===== src/rtl/vga_timing_ctrl.sv =====
// VGA raster timing generator: pixel-enable divider, h/v counters, syncs, strobes.
// Optional frame counter enabled by defining VGA_FRAME_CNT_EN.
module vga_timing_ctrl #(
  parameter int unsigned DIV       = 4,
  parameter int unsigned CW        = 10,
  parameter int unsigned H_VISIBLE = 640,
  parameter int unsigned H_FP      = 16,
  parameter int unsigned H_SYNC    = 96,
  parameter int unsigned H_BP      = 48,
  parameter int unsigned V_VISIBLE = 480,
  parameter int unsigned V_FP      = 10,
  parameter int unsigned V_SYNC    = 2,
  parameter int unsigned V_BP      = 33,
  parameter logic        SYNC_POL  = 1'b0
) (
  input  logic          clk100,
  input  logic          rst_n,
  input  logic          en,
  output logic          pix_tick,
  output logic [CW-1:0] hcount,
  output logic [CW-1:0] vcount,
  output logic          hsync,
  output logic          vsync,
  output logic          video_on,
  output logic          line_start,
  output logic          frame_start,
  output logic [15:0]   frame_cnt
);

  localparam int unsigned H_TOTAL = H_VISIBLE + H_FP + H_SYNC + H_BP;
  localparam int unsigned V_TOTAL = V_VISIBLE + V_FP + V_SYNC + V_BP;
  localparam int unsigned DIV_W   = (DIV > 1) ? $clog2(DIV) : 1;

  localparam logic [DIV_W-1:0] DIV_LAST = DIV_W'(DIV - 1);
  localparam logic [CW-1:0]    H_LAST   = CW'(H_TOTAL - 1);
  localparam logic [CW-1:0]    V_LAST   = CW'(V_TOTAL - 1);
  localparam logic [CW-1:0]    H_VIS    = CW'(H_VISIBLE);
  localparam logic [CW-1:0]    V_VIS    = CW'(V_VISIBLE);
  localparam logic [CW-1:0]    HS_BEG   = CW'(H_VISIBLE + H_FP);
  localparam logic [CW-1:0]    HS_END   = CW'(H_VISIBLE + H_FP + H_SYNC - 1);
  localparam logic [CW-1:0]    VS_BEG   = CW'(V_VISIBLE + V_FP);
  localparam logic [CW-1:0]    VS_END   = CW'(V_VISIBLE + V_FP + V_SYNC - 1);
  localparam logic             SYNC_ACT  = SYNC_POL;
  localparam logic             SYNC_IDLE = ~SYNC_POL;

  logic [DIV_W-1:0] div_cnt_q, div_cnt_d;
  logic [CW-1:0]    hcount_q, hcount_d;
  logic [CW-1:0]    vcount_q, vcount_d;
  logic             hsync_q, hsync_d;
  logic             vsync_q, vsync_d;
  logic             video_on_q, video_on_d;
  logic             pix_tick_q, pix_tick_d;
  logic             line_start_q, line_start_d;
  logic             frame_start_q, frame_start_d;

  logic             tick_c;
  logic             h_wrap_c;
  logic [CW-1:0]    h_next_c;
  logic [CW-1:0]    v_next_c;

  // Divider and raster advance; decoded outputs use the post-advance position
  always_comb begin
    tick_c        = en && (div_cnt_q == DIV_LAST);
    div_cnt_d     = div_cnt_q;
    hcount_d      = hcount_q;
    vcount_d      = vcount_q;
    hsync_d       = hsync_q;
    vsync_d       = vsync_q;
    video_on_d    = video_on_q;
    pix_tick_d    = 1'b0;
    line_start_d  = 1'b0;
    frame_start_d = 1'b0;

    h_wrap_c = (hcount_q == H_LAST);
    h_next_c = h_wrap_c ? '0 : hcount_q + CW'(1);
    if (h_wrap_c) begin
      v_next_c = (vcount_q == V_LAST) ? '0 : vcount_q + CW'(1);
    end else begin
      v_next_c = vcount_q;
    end

    if (en) begin
      div_cnt_d = (div_cnt_q == DIV_LAST) ? '0 : div_cnt_q + DIV_W'(1);
    end

    if (tick_c) begin
      pix_tick_d    = 1'b1;
      hcount_d      = h_next_c;
      vcount_d      = v_next_c;
      hsync_d       = (h_next_c >= HS_BEG && h_next_c <= HS_END) ? SYNC_ACT : SYNC_IDLE;
      vsync_d       = (v_next_c >= VS_BEG && v_next_c <= VS_END) ? SYNC_ACT : SYNC_IDLE;
      video_on_d    = (h_next_c < H_VIS) && (v_next_c < V_VIS);
      line_start_d  = (h_next_c == '0);
      frame_start_d = (h_next_c == '0) && (v_next_c == '0);
    end
  end

  // Reset parks the raster on the last pixel so the first tick lands on (0,0)
  always_ff @(posedge clk100 or negedge rst_n) begin
    if (!rst_n) begin
      div_cnt_q     <= '0;
      hcount_q      <= H_LAST;
      vcount_q      <= V_LAST;
      hsync_q       <= SYNC_IDLE;
      vsync_q       <= SYNC_IDLE;
      video_on_q    <= 1'b0;
      pix_tick_q    <= 1'b0;
      line_start_q  <= 1'b0;
      frame_start_q <= 1'b0;
    end else begin
      div_cnt_q     <= div_cnt_d;
      hcount_q      <= hcount_d;
      vcount_q      <= vcount_d;
      hsync_q       <= hsync_d;
      vsync_q       <= vsync_d;
      video_on_q    <= video_on_d;
      pix_tick_q    <= pix_tick_d;
      line_start_q  <= line_start_d;
      frame_start_q <= frame_start_d;
    end
  end

`ifdef VGA_FRAME_CNT_EN
  logic [15:0] frame_cnt_q, frame_cnt_d;

  // Counts frame_start events; wraps naturally at 16 bits
  always_comb begin
    frame_cnt_d = frame_cnt_q;
    if (frame_start_d) begin
      frame_cnt_d = frame_cnt_q + 16'(1);
    end
  end

  always_ff @(posedge clk100 or negedge rst_n) begin
    if (!rst_n) begin
      frame_cnt_q <= '0;
    end else begin
      frame_cnt_q <= frame_cnt_d;
    end
  end

  assign frame_cnt = frame_cnt_q;
`else
  assign frame_cnt = '0;
`endif

  assign pix_tick    = pix_tick_q;
  assign hcount      = hcount_q;
  assign vcount      = vcount_q;
  assign hsync       = hsync_q;
  assign vsync       = vsync_q;
  assign video_on    = video_on_q;
  assign line_start  = line_start_q;
  assign frame_start = frame_start_q;

endmodule

===== config.mk =====
export PLATFORM = ihp-sg13g2
export DESIGN_NAME = vga_timing_ctrl
export DESIGN_NICKNAME = d
export VERILOG_FILES = /design/src/rtl/vga_timing_ctrl.sv
export SDC_FILE = /design/constraint.sdc
export NUM_CORES = 1
export LEC_CHECK = 0
export ABC_AREA = 1
export ABC_CLOCK_PERIOD_IN_PS = 1440
export BUFFER_PORTS_ARGS = -buffer_cell sg13g2_buf_2
export CAP_MARGIN = 20
export CORE_AREA = 20 20 121 124
export DETAILED_ROUTE_END_ITERATION = 7
export DIE_AREA = 0 0 141 144
export PLACE_DENSITY_LB_ADDON = 0.2
export SETUP_SLACK_MARGIN = 0.5
export SKIP_LAST_GASP = 1
export SYNTH_ARGS = -nofsm -noshare
export SYNTH_HDL_FRONTEND = slang
export SYNTH_SLANG_ARGS = --single-unit

===== constraint.sdc =====
create_clock -name clk100 -period 1.44 [get_ports clk100]
set_input_delay 0.144 -clock clk100 [delete_from_list [all_inputs] [get_ports clk100]]
set_output_delay 0.144 -clock clk100 [all_outputs]
set_load 0.02 [all_outputs]

==> metrics.csv, run 1 <==
stage,metric,value,unit
floorplan,die_h,144,um
synth,yosys-top-cells-area,"dfrbpq_1, nand2_1, nor2_1",
power,switching_share,0.323,
worst_hold_path,holdPathStages,2,
synth,synth_top_area_cell,dfrbpq_1,
power,power_frac_comb,0.387,
sta,post-route-min-period,1.35,ns
floorplan,num_io_pins,45,
sta,finalCritPeriodShare,0.938,
place,dp.cells,252,
sta,rsz0062_at_grt,yes,
setup_path,max_stage_delay,0.20,ns
finish,nNetsFinal,305,
place,pre_cts_ws,0.0580,ns
floorplan,die_x,141,um
finish,area_delta_synth_final,29.0,%
clock_tree,clockRootBuffer,buf_4,
global_routing,gr-total-overflow,0,
sta,max_freq,741,MHz
global_routing,grt_max_degree,9,
synth,yosysSeqAreaShare,0.462,
finish,drive_above_1_share,0.333,
routing,drt_wl_total,6.36,mm
power,power_density,783,nW/um^2
synth,avgSynthCellArea,13.9,sq um
synth,synth_top_cell_area_share,0.462,
routing,drt-metal2-wl,3.66,mm
power,power.share.clock,0.107,
setup_path,critPathMaxFanout,4,
power,p_int,2.03,mW
global_routing,grt_pass1_vias,1553,
sta,drv_slew,0,
power,p_leak,389,nW
sta,setup_violations,0,
setup_path,crit_type,reg2reg,
finish,n_antenna_cell,0,
global_routing,grtUsageTotal,0.0441,
clock_tree,clk_latency,0.20,ns
floorplan,tapCellCount,0,
sta,drv_fanout,0,
sta,fin_setup_tns,0,ns
sta,tightest_slew,0.245,ns
floorplan,rows,26,
sta,hold_viol,0,
place,port_buffers,28,
run,maxCapViolations,0,
routing,wl_per_cell,21.0,um
worst_hold_path,hold_class,in2reg,
routing,drc,0,
synth,synth_cell_types,25,
setup_path,endpoint_kind,flop,
routing,route.metal4.wl,65,um
synth,syn_area,2970,sq um
routing,ant_nets,0,
sta,skew,0.00378,ns
setup_path,cp-start-kind,flop,
synth,synth-seq-cells,28,
routing,viasPerCell,5.06,
floorplan,core_area,9910,sq um
routing,metal3_length,2.63,mm
routing,drt_iter0_markers,46,
sta,setup_slack,0.0897,ns
clock_tree,clock_sinks,28,
global_routing,grt_pass1_wl,9.93,mm
place,post-dp-hpwl,4.73,mm
global_routing,grt_antenna_before_repair,0,
routing,route.vias.total,1534,
floorplan,die-area,20300,sq um
clock_tree,cts.clk_slew.worst_paths,0.05,ns
place,place.gp.congestion,0.494,
power,pwr-share-seq,0.505,
setup_path,cp_common_cell,buf_1,
power,p_switching,0.968,mW
routing,firstDrtPassIters,4,
clock_tree,h-tree-depth,2,
power,vdd_drop_max,3.95,mV
setup_path,required,1.52,ns
sta,relSlewSlack,0.902,
clock_tree,cts_max_path_buffers,2,
finish,instances_no_fill,303,
setup_path,cp_slowest_cell,dfrbpq_2,
clock_tree,cts_tree,built,
synth,yosys_warnings,1,
setup_path,crit_chain,nor2_2 > nand2_2 > nor2b_2 > buf_1 > nand2_2 > buf_1 > buf_1 > buf_1 > buf_2 > nand2_2 > nor2b_2 > nand2_1 > nand2_1 > nor2_2 > nand3_1 > nand2_1,
clock_tree,cts_made_buffers,5,
status,status,finished clean,
synth,synthCells,214,
setup_path,crit_arrival,1.43,ns
floorplan,initial_core_util,0.300,
setup_path,worst_r2r_path_depth,16,
## layer usage
metal   GRT usage  vias to the layer above  share of wire
Metal5          0                        -              0
Metal4          0                        0          0.010
Metal3     0.0681                       14           0.41
Metal2      0.113                      678           0.58
Metal1          -                      842              -
## cells in the mapped netlist (all sizes together)
| library cell | instances |
|---|---|
| nand2b | 1 |
| mux2 | 1 |
| nand4 | 5 |
| nand2 | 37 |
| nand3 | 14 |
| xor2 | 1 |
| inv | 29 |
| buf | 20 |
| a21oi | 13 |
| nor3 | 5 |
| dfrbpq | 28 |
| and2 | 2 |
| nor2 | 34 |
| nor2b | 4 |
| tielo | 1 |
| xnor2 | 9 |
| o21ai | 8 |
| nand3b | 2 |
## placed cells by master (no fill, tap or decap), types with 7 or more instances in the layout
cell      synthesis  routed
buf_1            19      49
tielo             1      16
dfrbpq_1         28      16
nor2_1           25      20
inv_2             5       7
nand2_1          33      26
inv_1            23      21
nand2_2           4      11
nand3_1          14      14
o21ai_1           8       8
a21oi_1          13      10
nor2_2            9      14
dfrbpq_2          0      12
buf_2             0      39
xnor2_1           9       9
## final timing paths
kind	slack, ns	endpoint	start
max in group asynchronous	0.93	line_start$_DFF_PN0_	rst_n
min in group asynchronous	0.19	vcount[0]$_DFFE_PN0P_	rst_n
setup reg to reg	0.09	video_on$_DFFE_PN0P_	hcount[5]$_DFFE_PN0P_
hold reg to reg	0.28	div_cnt_q[0]$_DFFE_PN0P_	div_cnt_q[0]$_DFFE_PN0P_
hold / removal	0.09	div_cnt_q[0]$_DFFE_PN0P_	en
setup / recovery	0.09	video_on$_DFFE_PN0P_	hcount[5]$_DFFE_PN0P_
## state kept, by name, summed over array words and instances (netlist names)
register     cells
video_on         1
hcount          10
line_start       1
vcount          10
hsync            1
frame_start      1
vsync            1
div_cnt_q        2
pix_tick         1
## area by class of cell
class,count,area (sq um)
Fill cell,679,6080
Sequential cell,28,1390
Multi-Input combinational cell,136,1340
Timing Repair Buffer,86,711
Inverter,29,176
Tie cell,16,116
Clock buffer,8,94.3
## logic make-up after synthesis
group,count (synthesis),synth area share
xor gates and xnor gates,10,0.0489
DFF,28,0.462
and+or+nand+nor,104,0.304
muxes,1,0.00611
AOI/OAI and AO/OA,21,0.0642
other,1,0.00244
buffers and inverters,49,0.112
## critical path, delay by kind of cell (launching register included)
family	cells	cell delay, ns
buf+inv	5	0.41
flops	1	0.20
simple gates	11	0.64
## through the flow
step                      utilization  hold WS, ns  total power, mW  area, sq um
after floorplan                     -        0.217             2.20         3090
after global placement          0.333        0.269             2.54         3300
after detailed placement        0.333        0.267             2.53         3300
after CTS                       0.367       0.0710             2.93         3640
after global routing            0.386       0.0714             3.20         3830
final                           0.386       0.0925             3.00         3830
## power by group through the flow
stage / Clock [mW] / Sequential (mW) / Combinational [mW]
floorplan: 0 / 1.59 / 0.606
global placement: 0 / 1.53 / 1.01
detailed placement: 0 / 1.53 / 0.999
CTS: 0.336 / 1.51 / 1.09
global route: 0.365 / 1.54 / 1.30
finish: 0.322 / 1.51 / 1.16
## what timing repair did
action,in CTS,in global routing
endpoints found under the setup margin,25,24
pin swaps,21,19
resized for setup,15,20
setup buffers,28,15
hold buffers,0,0
(Power assumes the default switching activity.)
==> inputs of run 2 (changes only) <==
--- a/config.mk
+++ b/config.mk
@@ -9,6 +9,8 @@
 export ABC_CLOCK_PERIOD_IN_PS = 1440
 export BUFFER_PORTS_ARGS = -buffer_cell sg13g2_buf_2
 export CAP_MARGIN = 20
+export CELL_PAD_IN_SITES_DETAIL_PLACEMENT = 1
+export CELL_PAD_IN_SITES_GLOBAL_PLACEMENT = 1
 export CORE_AREA = 20 20 121 124
 export DETAILED_ROUTE_END_ITERATION = 7
 export DIE_AREA = 0 0 141 144
==> metrics.csv, run 2 (synthesis results as in run 1) <==
stage,metric,value,unit
status,status,finished clean,
run,maxCapViolations,0,
place,placed_area,3320,sq um
global_routing,gr-total-overflow,0,
setup_path,worst_r2r_path_depth,14,
worst_hold_path,holdPathStages,2,
place,port_buffers,28,
power,p_leak,364,nW
floorplan,die_x,141,um
setup_path,r2r-start,hcount[6]$_DFFE_PN0P_,
power,vdd_drop_max,5.36,mV
worst_hold_path,hold_class,in2reg,
worst_hold_path,min_to,div_cnt_q[0]$_DFFE_PN0P_,
finish,multiInputGateArea,1370,sq um
finish,layout.cells.most_common_list,"buf_1, buf_2, inv_1, nand2_1, nor2_1",
setup_path,rrSetupSlack,0.009,ns
routing,firstDrtPassIters,4,
sta,skew,0.00414,ns
sta,rsz0062_at_grt,yes,
finish,nFillCells,748,
sta,relSlewSlack,0.902,
floorplan,tapCellCount,0,
sta,setup_slack,0.00933,ns
setup_path,endpoint_kind,flop,
routing,wl_per_cell,23.2,um
floorplan,core_area,9910,sq um
global_routing,grt_pass1_wl,10.7,mm
power,power_density,784,nW/um^2
clock_tree,hold_buffers,0,
setup_path,crit_type,reg2reg,
finish,final_common_cell,buf_1,
power,power,3.05,mW
floorplan,initial_core_util,0.300,
routing,route.metal4.wl,28,um
global_routing,grt_antenna_before_repair,0,
place,place.gp.congestion,0.510,
clock_tree,cts_made_buffers,5,
clock_tree,h-tree-depth,2,
floorplan,die-area,20300,sq um
setup_path,crit_chain,nor2_2 > nand2_2 > nor2b_2 > buf_2 > nand2_2 > buf_8 > buf_2 > nand2_1 > nand3_1 > nor2_1 > nand3_1 > nor2_2 > nand2_2 > nor2_2,
clock_tree,cts_tree,built,
routing,drt-metal2-wl,4.10,mm
sta,post-route-min-period,1.43,ns
sta,hold_viol,0,
setup_path,r2r_end,frame_start$_DFF_PN0_,
setup_path,required,1.53,ns
finish,nNetsFinal,308,
routing,route.vias.total,1524,
clock_tree,cts.clk_slew.worst_paths,0.05,ns
setup_path,cp-start-kind,flop,
setup_path,cp_slowest_cell,dfrbpq_2,
routing,ant_nets,0,
sta,tightest_slew,0.246,ns
global_routing,grt_pass1_vias,1634,
sta,max_freq,699,MHz
setup_path,crit_arrival,1.52,ns
clock_tree,cts_max_path_buffers,2,
worst_hold_path,hp-start,en,
sta,drv_fanout,0,
sta,finalCritPeriodShare,0.994,
sta,drv_slew,0,
finish,seq_area,1390,sq um
finish,n_antenna_cell,0,
clock_tree,clk_latency,0.21,ns
routing,viasPerCell,4.98,
global_routing,grt_max_degree,9,
finish,final_area,3890,sq um
clock_tree,clock_sinks,28,
setup_path,critPathMaxFanout,4,
sta,holdWs,0.0868,ns
place,post-dp-hpwl,5.09,mm
global_routing,grtUsageTotal,0.0472,
floorplan,rows,26,
routing,drt_iter0_markers,78,
clock_tree,clockRootBuffer,buf_4,
finish,area_delta_synth_final,31.1,%
routing,drc,0,
floorplan,die_h,144,um
routing,drt_wl_total,7.09,mm
floorplan,num_io_pins,45,
finish,drive_above_1_share,0.356,
sta,setup_violations,0,
place,pre_cts_ws,0.0251,ns
setup_path,max_stage_delay,0.20,ns
routing,metal3_length,2.97,mm
## run 2: worst max-delay path: cells and delay by family (launching register included)
family	cells	cell delay (ns)
flip-flops	1	0.20
buffers and inverters	3	0.27
AND/OR/NAND/NOR	11	0.86
## run 2: where the power goes
part | internal, mW | total (mW) | switching [mW]
sequential | 1.41 | 1.52 | 0.115
clock | 0.152 | 0.333 | 0.181
combinational | 0.474 | 1.20 | 0.722
## run 2: repair_timing
| item | in CTS | in global routing |
|---|---|---|
| endpoints found under the setup margin | 25 | 24 |
| cloned | 0 | 0 |
| gates resized for setup | 21 | 27 |
| setup buffers | 29 | 14 |
| pin swaps | 23 | 20 |
## run 2: how the worst max path moves through the flow
| stage | from | to | slack, ns | cells after the start |
|---|---|---|---|---|
| 4_1_cts | hcount[5]$_DFFE_PN0P_ | vcount[8]$_DFFE_PN0P_ | 0.09 | 10 |
| 3_3_place_gp | hcount[1]$_DFFE_PN1P_ | frame_start$_DFF_PN0_ | 0.07 | 10 |
| 5_1_grt | hcount[6]$_DFFE_PN0P_ | frame_start$_DFF_PN0_ | -0.07 | 14 |
| 6_report | hcount[6]$_DFFE_PN0P_ | frame_start$_DFF_PN0_ | 0.009 | 14 |
| 3_5_place_dp | hcount[3]$_DFFE_PN1P_ | frame_start$_DFF_PN0_ | 0.03 | 11 |
| 2_1_floorplan | hcount[6]$_DFFE_PN0P_ | frame_start$_DFF_PN0_ | 0.26 | 13 |
## run 2: per-layer routing
layer | part of all wire | GRT usage | vias up
Metal1 | - | - | 848
Metal2 | 0.58 | 0.120 | 672
Metal3 | 0.42 | 0.0735 | 4
Metal4 | 0.0039 | 0 | 0
Metal5 | 0 | 0 | -
## run 2: cell type report
cell class | instances | share of cell area
clock buffer | 8 | 0.0242
sequential | 28 | 0.358
inverter | 29 | 0.0452
multi-input combinational | 136 | 0.352
timing repair buffer | 89 | 0.190
tie | 16 | 0.0298
## run 2: through the flow
step	instances	utilization	TNS [ns]
after CTS	292	0.373	0
after detailed placement	255	0.335	0
after global placement	255	0.335	0
after global routing	306	0.393	-0.225
final	306	0.393	0
after floorplan	229	-	0
==> inputs of run 3 (changes only) <==
--- a/config.mk
+++ b/config.mk
@@ -15,7 +15,7 @@
 export DETAILED_ROUTE_END_ITERATION = 7
 export DIE_AREA = 0 0 141 144
 export PLACE_DENSITY_LB_ADDON = 0.2
-export SETUP_SLACK_MARGIN = 0.5
+export SETUP_SLACK_MARGIN = 0.15
 export SKIP_LAST_GASP = 1
 export SYNTH_ARGS = -nofsm -noshare
 export SYNTH_HDL_FRONTEND = slang
==> constraint.sdc (replaced) <==
create_clock -name clk100 -period 1.44 [get_ports clk100]
set_input_delay 0.288 -clock clk100 [delete_from_list [all_inputs] [get_ports clk100]]
set_output_delay 0.288 -clock clk100 [all_outputs]
set_load 0.02 [all_outputs]
==> metrics.csv, run 3 (synthesis results as in run 1) <==
stage,metric,value,unit
sta,fin_setup_tns,0,ns
sta,drv_slew,0,
finish,area_delta_synth_final,18.8,%
power,power.share.clock,0.103,
place,place.gp.congestion,0.492,
clock_tree,h-tree-depth,2,
finish,nFillCells,749,
routing,firstDrtPassIters,4,
power,p_int,1.93,mW
sta,relSlewSlack,0.902,
clock_tree,clk_latency,0.20,ns
global_routing,grt_pass1_wl,9.88,mm
sta,hold_viol,0,
setup_path,worst_r2r_path_depth,12,
floorplan,core_area,9910,sq um
finish,utilization,0.356,
setup_path,critPathMaxFanout,4,
clock_tree,cts_tree,built,
place,post-dp-hpwl,5.08,mm
clock_tree,cts_max_path_buffers,2,
floorplan,die_x,141,um
floorplan,rows,26,
finish,layout.cells.most_common_list,"buf_1, nand2_1, buf_2, nor2_1, inv_1",
finish,nNetsFinal,280,
floorplan,initial_core_util,0.300,
floorplan,num_io_pins,45,
power,power_frac_comb,0.368,
power,switching_share,0.326,
routing,drc,0,
setup_path,crit_chain,nor2_2 > inv_2 > nor2_2 > buf_2 > nand2_2 > nor3_2 > nand3_1 > nand2_1 > nand3_1 > nor2_1 > nand3_1 > nand2_1,
setup_path,required,1.53,ns
power,power_density,811,nW/um^2
global_routing,grt_antenna_before_repair,0,
floorplan,die_h,144,um
floorplan,tapCellCount,0,
clock_tree,clock_sinks,28,
finish,drive_above_1_share,0.262,
clock_tree,cts.clk_slew.worst_paths,0.05,ns
setup_path,endpoint_kind,flop,
setup_path,cp_common_cell,nand3_1,
clock_tree,cts_made_buffers,5,
setup_path,cp-start-kind,flop,
sta,rsz0062_at_grt,yes,
sta,max_freq,748,MHz
global_routing,gr-total-overflow,0,
floorplan,die-area,20300,sq um
global_routing,grtUsageTotal,0.0429,
finish,final_common_cell,buf_1,
setup_path,crit_type,reg2reg,
setup_path,crit_arrival,1.42,ns
routing,wl_per_cell,22.5,um
clock_tree,clockRootBuffer,buf_4,
sta,finalCritPeriodShare,0.929,
setup_path,cp_slowest_cell,dfrbpq_2,
power,p_switching,0.933,mW
global_routing,grt_max_degree,9,
power,vdd_drop_max,4.60,mV
routing,route.vias.total,1440,
run,maxCapViolations,0,
status,status,finished clean,
global_routing,grt_pass1_vias,1544,
setup_path,max_stage_delay,0.20,ns
sta,skew,0.00469,ns
place,placed_area,3310,sq um
sta,post-route-min-period,1.34,ns
power,p_leak,387,nW
finish,final_area,3530,sq um
routing,viasPerCell,5.24,
power,pwr-share-seq,0.529,
finish,n_antenna_cell,0,
routing,drt_iter0_markers,54,
sta,drv_fanout,0,
place,port_buffers,28,
worst_hold_path,holdPathStages,2,
routing,drt_wl_total,6.19,mm
worst_hold_path,hold_class,in2reg,
sta,setup_violations,0,
sta,tightest_slew,0.246,ns
routing,ant_nets,0,
-- run 3: power by group through the flow --
stage               sequential [mW]  clock [mW]  combinational, mW
global placement               1.51           0               1.03
floorplan                      1.57           0              0.604
finish                         1.51       0.293               1.05
CTS                            1.50       0.305               1.05
global route                   1.54       0.332               1.18
detailed placement             1.51           0               1.03
-- run 3: final cells by class --
cell class	count	area, sq um	share of cell area
timing repair buffer	61	495	0.141
clock buffer	5	72.6	0.0206
inverter	29	172	0.0489
multi-input combinational	136	1280	0.363
sequential	28	1390	0.394
tie	16	116	0.0329
-- run 3: path summary, 6_finish.rpt --
kind / end / from / slack [ns]
max: vsync$_DFFE_PN1P_ / hcount[3]$_DFFE_PN1P_ / 0.10
min: div_cnt_q[0]$_DFFE_PN0P_ / en / 0.23
max reg2reg: vsync$_DFFE_PN1P_ / hcount[3]$_DFFE_PN1P_ / 0.10
min reg2reg: div_cnt_q[0]$_DFFE_PN0P_ / div_cnt_q[0]$_DFFE_PN0P_ / 0.28
max in group asynchronous: vcount[1]$_DFFE_PN0P_ / rst_n / 0.78
min in group asynchronous: frame_start$_DFF_PN0_ / rst_n / 0.34
-- run 3: worst max-delay path: cells and delay by family, from the launching register on --
| family | cells | cell delay (ns) |
|---|---|---|
| AND/OR/NAND/NOR | 10 | 0.90 |
| buffers and inverters | 2 | 0.13 |
| flip-flops | 1 | 0.20 |
-- run 3: stage by stage --
stage                     hold slack (ns)  power, mW  std cells  worst slack [ns]
after floorplan                     0.256       2.18        229             0.214
after global placement              0.266       2.54        256            0.0651
after detailed placement            0.274       2.54        256            0.0659
after CTS                           0.224       2.86        266            0.0644
after global routing                0.224       3.05        275           -0.0326
final                               0.233       2.86        275             0.102
-- run 3: per-layer routing --
layer | vias to the layer above | track usage | wire [um]
Metal5 | - | 0 | 0
Metal4 | 0 | 0 | 25
Metal3 | 6 | 0.0711 | 2770
Metal2 | 648 | 0.104 | 3400
Metal1 | 786 | - | -
-- run 3: what timing repair did --
item                                    4_1_cts  5_1_grt
endpoints found under the setup margin        6       11
hold buffers                                  0        0
pin swaps                                     6       12
gates resized for setup                       7        8
setup buffers                                 5        9
